[config.mk]
export PLATFORM = ihp-sg13g2
export DESIGN_NAME = mem_chk_hist
export DESIGN_NICKNAME = d
export VERILOG_FILES = /design/src/rtl/mem_chk_pkg.sv /design/src/rtl/mem_chk_hist.sv
export SDC_FILE = /design/constraint.sdc
export NUM_CORES = 1
export LEC_CHECK = 0
export BUFFER_PORTS_ARGS = -buffer_cell sg13g2_buf_2
export CORE_MARGIN = 22
export CORE_UTILIZATION = 55
export CTS_CLUSTER_DIAMETER = 30
export CTS_CLUSTER_SIZE = 4
export DETAILED_ROUTE_END_ITERATION = 6
export PLACE_DENSITY = 0.82
export SLEW_MARGIN = 20
export SYNTH_ARGS = -nofsm -noshare
export SYNTH_HDL_FRONTEND = slang
export SYNTH_SLANG_ARGS = --single-unit
[constraint.sdc]
create_clock -name clk -period 4.04 [get_ports clk]
set_input_delay 0.404 -clock clk [delete_from_list [all_inputs] [get_ports clk]]
set_output_delay 0.404 -clock clk [all_outputs]
set_load 0.05 [all_outputs]
[src/rtl/mem_chk_pkg.sv]
// Shared types for the LC-3 memory-bus checker:
// read FSM states, error codes and the error priority encoder.
package mem_chk_pkg;

  typedef enum logic [1:0] {
    IDLE,
    WAIT,
    STALL
  } rd_state_e;

  typedef enum logic [2:0] {
    ERR_NONE    = 3'd0,
    ERR_DUP_WR  = 3'd1,
    ERR_RD_MIS  = 3'd2,
    ERR_TIMEOUT = 3'd3,
    ERR_ABORT   = 3'd4,
    ERR_WE_RE   = 3'd5
  } err_code_e;

  // ev[0]=dup_wr .. ev[4]=we_re; lowest code wins
  function automatic err_code_e first_code(input logic [4:0] ev);
    err_code_e c;
    c = ERR_NONE;
    if (ev[4]) c = ERR_WE_RE;
    if (ev[3]) c = ERR_ABORT;
    if (ev[2]) c = ERR_TIMEOUT;
    if (ev[1]) c = ERR_RD_MIS;
    if (ev[0]) c = ERR_DUP_WR;
    return c;
  endfunction

endpackage

[src/rtl/mem_chk_hist.sv]
// Shallow write history: shift-in on push, duplicate-window
// compare and youngest-first address lookup (entry 0 = youngest).
module mem_chk_hist
  import mem_chk_pkg::*;
#(
  parameter int ADDR_W     = 16,
  parameter int DATA_W     = 16,
  parameter int HIST_DEPTH = 4,
  parameter int DUP_WINDOW = 1
) (
  input  logic              clk,
  input  logic              rst,
  input  logic              clr,
  input  logic              push,
  input  logic [ADDR_W-1:0] addr,
  input  logic [DATA_W-1:0] wdata,
  output logic              dup_hit,
  output logic              lk_hit,
  output logic [DATA_W-1:0] lk_data
);

  typedef struct packed {
    logic              valid;
    logic [ADDR_W-1:0] addr;
    logic [DATA_W-1:0] data;
  } hist_entry_t;

  hist_entry_t hist [HIST_DEPTH];

  // shift register: new write enters entry 0, oldest drops out
  always_ff @(posedge clk or posedge rst) begin
    if (rst) begin
      for (int i = 0; i < HIST_DEPTH; i++) hist[i] <= '0;
    end else if (clr) begin
      for (int i = 0; i < HIST_DEPTH; i++) hist[i] <= '0;
    end else if (push) begin
      hist[0] <= '{valid: 1'b1, addr: addr, data: wdata};
      for (int i = 1; i < HIST_DEPTH; i++) hist[i] <= hist[i-1];
    end
  end

  // duplicate check over the youngest DUP_WINDOW entries
  always_comb begin
    dup_hit = 1'b0;
    for (int i = 0; i < DUP_WINDOW; i++) begin
      if (hist[i].valid && hist[i].addr == addr) dup_hit = 1'b1;
    end
  end

  // oldest-to-youngest scan so the youngest match overwrites
  always_comb begin
    lk_hit  = 1'b0;
    lk_data = '0;
    for (int i = HIST_DEPTH - 1; i >= 0; i--) begin
      if (hist[i].valid && hist[i].addr == addr) begin
        lk_hit  = 1'b1;
        lk_data = hist[i].data;
      end
    end
  end

endmodule

=== Word-level counts from Yosys, hierarchy flattened ===
Index checks and enable logic that the tools add are counted.

* Output and inout bits: 18
* Latch bits: 0
* Flip-flop bits (word level): 132
* Word-level logic and storage cells: 32
* Input bits: 36
* Memory bits (read-only): 0
* RAM bits: 0
* Memories: 0

* Multiplexer cells: 11
* Bitwise gates (word level): 0
* Order comparisons: 0
* Div/mod/pow operators: 0
* $add $sub $neg: 0
* Equality and inequality tests: 4
* Multipliers: 0
* Shift-type cells: 0
* Reductions and logical operators: 5

{| class="wikitable"
|+ Operators by type and width
! cell !! count
|-
| 132-bit two-way mux || 2
|-
| 16-bit == test || 4
|-
| 16-bit two-way mux || 4
|-
| 1-bit two-way mux || 5
|-
| 1-bit logical AND || 4
|-
| 2-bit nonzero test || 1
|}

=== Depth between registers and ports, before layout ===
Gate-level depths: netlist (run 1).

* Depth after elaboration: 6
* Mapped depth: 10
* Gate-level depth less buffers: 6

=== Worst setup path after synthesis (run 1) ===
Ideal clock, no wire load.

* Path type: in2out
* From: in addr[11]
* To: out lk_data[10]
* Path buffers: 2
* Slack: 1.899 ns
* Required time: 3.636 ns
* Cell stages on the path: 8
* Data arrival time: 1.737 ns
* Cells stage by stage: buf_8 xor2_1 nor4_2 nand4_1 nor4_2 buf_8 nand3_1 a22oi_1

* Cells in the longest elaborated chain, start to end: 6
* Elaborated cells between the ends (all ways): 12
* Classes of those cells: eq/ne (4); mux (4); reduce/logical (4)

{| class="wikitable"
|+ RTL lines
! item !! line !! text
|-
| start: declaration || mem_chk_hist.sv:15 || <nowiki>input logic [ADDR_W-1:0] addr,</nowiki>
|-
| 16-bit == test || mem_chk_hist.sv:55 || <nowiki>if (hist[i].valid && hist[i].addr == addr) begin</nowiki>
|-
| 1-bit logical AND || mem_chk_hist.sv:55 ||
|-
| 16-bit two-way mux (3 in a row) || mem_chk_hist.sv:55 ||
|-
| 16-bit two-way mux * || mem_chk_hist.sv:55 ||
|-
| end: declaration || mem_chk_hist.sv:19 || <nowiki>output logic [DATA_W-1:0] lk_data</nowiki>
|}

Mark *: on every way between the ends. The rest lies on a longest branch, timed or not.

=== Final worst setup path (run 1) ===
* From: reg hist[87] (netlist name)
* To: out lk_data[9]

* Cells in the longest elaborated chain, start to end: 4

{| class="wikitable"
|+ RTL lines
! item !! line !! text
|-
| start: declaration || mem_chk_hist.sv:28 || <nowiki>hist_entry_t hist [HIST_DEPTH];</nowiki>
|-
| 16-bit == test || mem_chk_hist.sv:55 ||
|-
| 1-bit logical AND || mem_chk_hist.sv:55 ||
|-
| 16-bit two-way mux (2 in a row) || mem_chk_hist.sv:55 ||
|}

Every way passes these cells.

==> flow_metrics.tcl, run 1 <==
set metrics [dict create \
    status "finished with violations" \
    violations_in_the_final_reports "fanout limit" \
    setup_repair_after_global_routing_missed_its_margin "false" \
    leakage_nw 615 \
    syn_nets 832 \
    crit-reg2reg-launch "hist[105]" \
    setup_violations 0 \
    clk-insertion-delay-late_ns 0.37 \
    drt-initial-drc-count 327 \
    initial_utilization_pct 55.8 \
    layout.nets 961 \
    drt_wl_total_mm 24.3 \
    max_ffs_per_register 132 \
    cts-buffers-inserted 49 \
    report.final.hold_viol_count 0 \
    h-tree-depth 5 \
    post_placement_setup_slack_ns 1.20 \
    port_buffers 53 \
    number_of_instances_in_the_synthesized_netlist 796 \
    synth.ff_latch_count 132 \
    cts_hold_repair.buffers 0 \
    worstPathArrival_ns 2.53 \
    number_of_cell_rows 40 \
    io-pin-count 54 \
    worst_ep_required_time_ns 3.64 \
    slew_at_the_pin_closest_to_its_max_slew_limit_ns 0.783 \
    timing.critical_path.from "hist[87]" \
    synth_largest_area_cell "sg13g2_dfrbpq_1" \
    design.die.area_um2 38800 \
    areaGrowthSynthToFinish_pct 15.1 \
    setup_ws_ns 1.10 \
    netlist_top_cells_area "sg13g2_dfrbpq_1, sg13g2_nand2b_1, sg13g2_a21oi_1, sg13g2_nand2_1, sg13g2_xnor2_1" \
    timing.hold.worst_path_depth 2 \
    clock_tree_skew_after_final_layout_ns 0.00807 \
    final.period_utilization_pct 72.7 \
    die_h_um 197 \
    relSlewSlack_pct 68.8 \
    n_tap_cell 0 \
    max_fanout_violation_count 1 \
    drt-vias-per-instance 6.36 \
    grt_overflow 0 \
    period_minus_slack_ns 2.94 \
    cts_setup_buffers 0 \
    layout.cell_area.non_filler_um2 14800 \
    worstRegToRegCells 2 \
    die-width_um 197 \
    powerDensity_nw_per_um2 246 \
    dp.final_hpwl_mm 17.8 \
    grt_usage_pct 8.60 \
    reg_top3 "hist (132)" \
    ir_drop_v 0.00499 \
    synth.yosys.warnings 1 \
    grt_first_pass_wirelength_mm 38.8 \
    cts.root.buffer_cell "sg13g2_buf_8" \
    registers.top_by_ff_count "hist" \
    crit_path_end_kind "output pin" \
    final_cell_mix "sg13g2_nand2_1, sg13g2_nand2b_1, sg13g2_dfrbpq_1, sg13g2_a21oi_1, sg13g2_buf_1" \
    synth_cell_types 25 \
    max-cap-violations 0 \
    worst_setup_path_start_kind "register" \
    detailedRoute.firstPassIterationCount 4 \
    hold_slack_ns 0.204 \
    place_congestion 0.496 \
    ant_nets 0 \
    grt_max_degree 17 \
    yosysSeqAreaShare_pct 50.3 \
    critical_path_peak_fanout 8 \
    worst_setup_hold_path_clk_slew_ns 0.02 \
    drc_errors 0 \
    cts-root-to-sink-buffers 3 \
    antenna-diode-count 0 \
    post_route_cells_drive_above_1_share_pct 11.7 \
    drt-wirelength-per-cell_um 26.2 \
    grt_antenna_before_repair 0 \
    post_cts_resize_count 0 \
    critPathKind "reg2out" \
    cts_sinks 132 \
    fin_tns_setup_ns 0 \
    cts_tree "done" \
    synthDominantCellAreaShare_pct 50.3 \
    hold_path_startpoint "clr" \
    synth_area_um2 12900 \
    via_count 5895 \
    first_global_vias 6085 \
    core_area_um2 23100 \
    max_freq_mhz 341 \
    layout.cells.most_common "sg13g2_nand2_1" \
    hold_path.class "in2reg" \
    final_max_slew_viol_count 0 \
    total_placed_instance_area_um2 13300 \
    syn_avg_cell_area_um2 16.2 \
]
==> cells in the mapped netlist <==
library cell	count
sg13g2_buf_1	49
sg13g2_a221oi_1	17
sg13g2_nand2_2	1
sg13g2_dfrbpq_1	132
sg13g2_xor2_1	12
sg13g2_and2_1	16
sg13g2_buf_2	8
sg13g2_nand2b_1	133
sg13g2_and4_1	1
sg13g2_nor4_1	4
sg13g2_inv_1	20
sg13g2_buf_8	11
sg13g2_a21o_1	1
sg13g2_nor4_2	3
sg13g2_nor2_1	3
sg13g2_nand2_1	134
sg13g2_nand4_1	11
sg13g2_o21ai_1	2
sg13g2_nor2b_1	1
sg13g2_a21oi_1	131
sg13g2_buf_4	8
sg13g2_a22oi_1	17
sg13g2_and3_1	16
sg13g2_nand3_1	17
sg13g2_xnor2_1	48
==> final timing paths <==
check	to	slack [ns]
worst max-delay path	lk_data[9]	1.10
worst min-delay path	hist[16]	0.20
worst max register to register	hist[105]	3.49
worst min register to register	hist[76]	0.30
max in group asynchronous	hist[120]	2.72
min in group asynchronous	hist[34]	0.33
==> critical path: stages (launching register included) <==
cell,delay [ns]
sg13g2_dfrbpq_1,0.21
sg13g2_xnor2_1,0.14
sg13g2_nand4_1,0.14
sg13g2_nor4_1,0.66
sg13g2_a22oi_1,0.35
sg13g2_buf_1,0.20
sg13g2_buf_1,0.17
sg13g2_nand3_1,0.07
sg13g2_a22oi_1,0.07
sg13g2_buf_2,0.15
==> metrics by stage <==
stage                     total power, mW  utilization [%]  cells
final                                3.65             64.2    927
after global routing                 3.75             64.2    927
after CTS                            3.66             64.2    927
after detailed placement             2.00             57.5    874
after global placement               2.00             57.5    874
after floorplan                      1.97                -    796
==> metal layers <==
layer / track usage, % / up-vias / part of all wire (%) / wire (um)
Metal4: 0 / 6 / 2.1 / 518
Metal2: 20.5 / 2762 / 51 / 12300
Metal1: - / 3004 / - / -
Metal5: 0 / - / 0.20 / 49
Metal3: 14.5 / 123 / 47 / 11400
==> area by class of cell <==
type / count / area (um^2)
fill: 1118 / 8270
timing repair buffer: 154 / 1220
clock inverter: 4 / 21.8
inverter: 20 / 109
sequential: 132 / 6470
multi-input combinational: 568 / 5490
clock buffer: 49 / 1500
==> power by group <==
part	switching, mW	total (mW)	internal, mW
clock network	0.480	1.66	1.17
registers	0.0189	1.83	1.81
logic	0.0952	0.165	0.0694
total	0.594	3.65	3.06
==> cells by family (layout without fill, tap and decap cells) <==
group / Yosys count / count (layout) / share of synthesized area, %
and+or+nand+nor: 340 / 340 / 23.1
AOI/OAI and AO/OA: 168 / 168 / 12.8
DFF: 132 / 132 / 50.3
buffers and inverters: 96 / 227 / 7.09
xor gates and xnor gates: 60 / 60 / 6.77
Power figures use the tool's default switching activity.
==> run 2: changes to the inputs <==
==> constraint.sdc (replaced) <==
create_clock -name clk -period 3 [get_ports clk]
set_input_delay 0.3 -clock clk [delete_from_list [all_inputs] [get_ports clk]]
set_output_delay 0.3 -clock clk [all_outputs]
set_load 0.05 [all_outputs]
==> flow_metrics.tcl, run 2 (same netlist as run 1, synthesis figures left out) <==
set metrics [dict create \
    design.die.area_um2 38800 \
    critical_path.slowest_cell "sg13g2_nor4_1" \
    grt_usage_pct 8.90 \
    cts_sinks 132 \
    drt-vias-per-instance 6.43 \
    postLayoutCoreUtil_pct 64.3 \
    final_max_slew_viol_count 0 \
    clock_tree_skew_after_final_layout_ns 0.00769 \
    drt-initial-drc-count 435 \
    via_count 5983 \
    crit_path_end_kind "output pin" \
    registers.top_by_ff_count "hist" \
    drc_errors 0 \
    crit_path_cells "xor2_1 > nor4_1 > nand4_1 > nor4_1 > buf_1 > buf_1 > a22oi_1 > buf_2" \
    placed_cells 878 \
    setup_repair_after_global_routing_missed_its_margin "false" \
    setup_ws_ns 0.321 \
    hold_path_startpoint "wdata[0]" \
    io-pin-count 54 \
    reg_top3 "hist (132)" \
    max_stage_delay_ns 0.61 \
    crit-reg2reg-launch "hist[90]" \
    cts.root.buffer_cell "sg13g2_buf_8" \
    grt_first_pass_wirelength_mm 40.3 \
    finalNonFillerCells 931 \
    setup_violations 0 \
    critical_path_peak_fanout 7 \
    max_ffs_per_register 132 \
    worst-r2r-setup-slack_ns 2.48 \
    cts_setup_buffers 0 \
    cts_hold_repair.buffers 0 \
    report.final.hold_viol_count 0 \
    die-width_um 197 \
    hold_path.class "in2reg" \
    first_global_vias 6265 \
    final_cell_mix "sg13g2_nand2_1, sg13g2_nand2b_1, sg13g2_dfrbpq_1, sg13g2_a21oi_1, sg13g2_buf_1" \
    initial_utilization_pct 55.8 \
    areaGrowthSynthToFinish_pct 15.3 \
    drt-wirelength-per-cell_um 26.9 \
    max_fanout_violation_count 1 \
    timing.hold.worst_endpoint "hist[99]" \
    powerDensity_nw_per_um2 331 \
    detailedRoute.firstPassIterationCount 4 \
    h-tree-depth 5 \
    antenna-diode-count 0 \
    drt_wl_total_mm 25.1 \
    clk-insertion-delay-late_ns 0.37 \
    critPathKind "reg2out" \
    number_of_cell_rows 40 \
    core_area_um2 23100 \
    worstRegToRegCells 2 \
    worst_ep_required_time_ns 2.70 \
    grt_max_degree 17 \
    ant_nets 0 \
    slew_at_the_pin_closest_to_its_max_slew_limit_ns 0.712 \
    relSlewSlack_pct 71.6 \
    port_buffers 53 \
    fin_tns_setup_ns 0 \
    layout.nets 965 \
    timing.hold.worst_path_depth 3 \
    worst_setup_hold_path_clk_slew_ns 0.03 \
    violations_in_the_final_reports "fanout limit" \
    status "finished with violations" \
    place_congestion 0.500 \
    leakage_nw 613 \
    post_placement_setup_slack_ns 0.575 \
    end_of_the_worst_register_to_register_path "hist[90]" \
    post_cts_resize_count 0 \
    dp.final_hpwl_mm 18.3 \
    worstPathArrival_ns 2.38 \
    layout.cells.most_common "sg13g2_nand2_1" \
    hold_slack_ns 0.102 \
    grt_overflow 0 \
    worst_setup_path_start_kind "register" \
    cts-root-to-sink-buffers 3 \
    period_minus_slack_ns 2.68 \
    cts_tree "done" \
    n_tap_cell 0 \
    final.period_utilization_pct 89.3 \
    timing.critical_path.from "hist[129]" \
    post_route_cells_drive_above_1_share_pct 11.5 \
    max-cap-violations 0 \
    ir_drop_v 0.00722 \
    die_h_um 197 \
    cts-buffers-inserted 49 \
    max_freq_mhz 373 \
    grt_antenna_before_repair 0 \
]
## run 2: cell type report
| type | count | area, um^2 |
|---|---|---|
| Timing Repair Buffer | 158 | 1240 |
| Multi-Input combinational cell | 568 | 5490 |
| Clock buffer | 49 | 1500 |
| Fill cell | 1116 | 8240 |
| Inverter | 20 | 109 |
| Clock inverter | 4 | 21.8 |
| Sequential cell | 132 | 6470 |
## run 2: critical path, delay by kind of cell, from the launching register on
kind                      cells  cell delay [ns]
and+or+nand+nor               3             0.97
buffers and inverters         3             0.59
DFF                           1             0.21
xor gates and xnor gates      1             0.13
AOI/OAI and AO/OA             1             0.10
## run 2: worst max path at each step
stage / to / slack (ns) / cells past startpoint
floorplan: hist[0] / 0.24 / 1
global placement: lk_data[2] / 0.62 / 9
detailed placement: lk_data[14] / 0.57 / 9
CTS: lk_data[14] / 0.37 / 8
global route: lk_data[7] / 0.20 / 9
finish: lk_data[14] / 0.32 / 8
## run 2: layer usage
layer / global-route usage [%] / vias up / wire, um / part of all wire (%)
Metal2: 21.9 / 2745 / 12300 / 49
Metal5: 0 / - / 5 / 0.020
Metal4: 0.425 / 4 / 1410 / 5.6
Metal3: 14.2 / 226 / 11300 / 45
Metal1: - / 3008 / - / -
## run 2: per-stage QoR
| stage | area [um^2] | power [mW] |
|---|---|---|
| 6_report | 14800 | 4.91 |
| 5_1_grt | 14800 | 5.03 |
| 4_1_cts | 14800 | 4.92 |
| 3_5_place_dp | 13300 | 2.70 |
| 3_3_place_gp | 13300 | 2.69 |
| 2_1_floorplan | 12900 | 2.65 |
## run 2: power breakdown
group          switching (mW)  internal (mW)  total (mW)
Combinational           0.128         0.0936       0.221
Clock                   0.640           1.58        2.22
Sequential             0.0258           2.44        2.46
==> run 3: changes to the inputs <==
==> constraint.sdc (replaced) <==
create_clock -name clk -period 3 [get_ports clk]
set_input_delay 0.3 -clock clk [delete_from_list [all_inputs] [get_ports clk]]
set_output_delay 0.3 -clock clk [all_outputs]
set_load 0.01 [all_outputs]
==> flow_metrics.tcl, run 3 (same netlist as run 1, synthesis figures left out) <==
set metrics [dict create \
    status "finished with violations" \
    violations_in_the_final_reports "fanout limit" \
    dp.final_hpwl_mm 18.2 \
    place_congestion 0.508 \
    drt-initial-drc-count 387 \
    wl_on_metal2_mm 12.9 \
    grt_busiest_layer "Metal2" \
    p_int_mw 4.11 \
    via_count 5911 \
    final.period_utilization_pct 82.9 \
    grt_antenna_before_repair 0 \
    max_ffs_per_register 132 \
    registers.top_by_ff_count "hist" \
    io-pin-count 54 \
    post_cts_resize_count 0 \
    reg_top3 "hist (132)" \
    n_tap_cell 0 \
    powerDensity_nw_per_um2 332 \
    hold_path.class "in2reg" \
    p_comb_share_pct 4.5 \
    worst_setup_hold_path_clk_slew_ns 0.03 \
    drt_wl_total_mm 24.9 \
    setup_repair_after_global_routing_missed_its_margin "false" \
    sw_frac_of_total_pct 16.3 \
    detailedRoute.firstPassIterationCount 5 \
    layout.cells.most_common "sg13g2_nand2_1" \
    crit_path_cells "xnor2_1 > nand4_1 > nor4_1 > nand2_2 > buf_1 > buf_1 > a221oi_1 > a22oi_1 > buf_2" \
    core_area_um2 23100 \
    design_power_total_mw 4.92 \
    antenna-diode-count 0 \
    max_freq_mhz 402 \
    final_max_slew_viol_count 0 \
    slew_at_the_pin_closest_to_its_max_slew_limit_ns 0.501 \
    finalNonFillerCells 929 \
    number_of_cell_rows 40 \
    die_h_um 197 \
    globalRoutemetal2Util_pct 21.8 \
    design.die.area_um2 38800 \
    drt-wirelength-per-cell_um 26.8 \
    relSlewSlack_pct 80.0 \
    detailroute.wirelength.metal4_um 746 \
    grt_overflow 0 \
    worstPathArrival_ns 2.19 \
    max-cap-violations 0 \
    clk-insertion-delay-late_ns 0.37 \
    critical-path-top-cell-by-count "sg13g2_buf_1" \
    cts_setup_buffers 0 \
    die-width_um 197 \
    leakage_nw 612 \
    critical_path.slowest_cell "sg13g2_nor4_1" \
    metal3_length_mm 11.2 \
    clock_tree_skew_after_final_layout_ns 0.00432 \
    cts-buffers-inserted 49 \
    initial_utilization_pct 55.8 \
    seq_power_share_pct 50.1 \
    grt_max_degree 17 \
    drc_errors 0 \
    crit_path_end_kind "output pin" \
    layout.nets 963 \
    cts_sinks 132 \
    grt_util_metal3_pct 13.9 \
    drt-vias-per-instance 6.36 \
    worst_setup_path_start_kind "register" \
    post_route_cells_drive_above_1_share_pct 11.6 \
    first_global_vias 6041 \
    cts.root.buffer_cell "sg13g2_buf_8" \
    final_cell_mix "sg13g2_nand2_1, sg13g2_nand2b_1, sg13g2_dfrbpq_1, sg13g2_a21oi_1, sg13g2_buf_1" \
    worst_ep_required_time_ns 2.70 \
    setup_violations 0 \
    worst_path_dominant_cell_family "simple AND/OR/NAND/NOR gates" \
    critPathKind "reg2out" \
    cts_tree "done" \
    grt_first_pass_wirelength_mm 39.3 \
    grt_usage_pct 8.73 \
    placed_cells 876 \
    ir_drop_v 0.00954 \
    report.final.hold_viol_count 0 \
    h-tree-depth 5 \
    hold_slack_ns 0.100 \
    cts-root-to-sink-buffers 3 \
    global_route.usage.metal4_pct 0.0805 \
    fin_tns_setup_ns 0 \
    critical_path_buf_inv_count 3 \
    areaGrowthSynthToFinish_pct 15.2 \
    period_minus_slack_ns 2.49 \
    ant_nets 0 \
    port_buffers 53 \
    critical_path_peak_fanout 8 \
    max_fanout_violation_count 1 \
    power.share.clock_pct 45.3 \
    p_sw_mw 0.801 \
    max_stage_delay_ns 0.42 \
    cts_hold_repair.buffers 0 \
]
[run 3: cell types whose count changed in the layout (fill, tap and decap cells not counted), sizes merged]
cell,before,now
buf,207,205
[run 3: per-layer routing]
metal,part of all wire (%),vias to the layer above
Metal1,-,3010
Metal2,52,2762
Metal3,45,139
Metal4,3.0,0
Metal5,0,-
[run 3: power by group through the flow]
stage | Sequential [mW] | Clock [mW] | Combinational (mW)
4_1_cts | 2.46 | 2.24 | 0.222
5_1_grt | 2.47 | 2.31 | 0.244
3_3_place_gp | 2.48 | 0 | 0.215
2_1_floorplan | 2.49 | 0 | 0.163
6_report | 2.46 | 2.23 | 0.223
3_5_place_dp | 2.48 | 0 | 0.219
[run 3: worst paths after layout]
| kind | slack [ns] | cells after the start | end | start |
|---|---|---|---|---|
| max in group asynchronous | 2.01 | 5 | hist[86] | rst |
| min in group asynchronous | 0.37 | 3 | hist[48] | rst |
| setup / recovery | 0.51 | 9 | lk_data[14] | hist[84] |
| hold reg to reg | 0.30 | 2 | hist[1] | hist[34] |
| setup reg to reg | 2.46 | 2 | hist[51] | hist[51] |
| hold / removal | 0.10 | 2 | hist[41] | clr |
[run 3: final cells by class]
class	count	area, um^2
clock buffers	49	1500
inverters	20	109
repair buffers	156	1230
multi-input cells	568	5490
fillers	1132	8260
flip-flops and latches	132	6470
clock inverters	4	21.8
[run 3: through the flow]
stage	setup WS [ns]	instance area [um^2]	util (%)
after detailed placement	0.783	13300	57.6
after CTS	0.519	14800	64.2
after global placement	0.791	13300	57.6
final	0.513	14800	64.2
after floorplan	0.236	12900	-
after global routing	0.370	14800	64.2
[run 3: worst reg2reg max path, stage delays in order (launching register included)]
cell and delay, ns:
sg13g2_dfrbpq_1 0.22, sg13g2_nand2b_1 0.10, sg13g2_a21oi_1 0.09
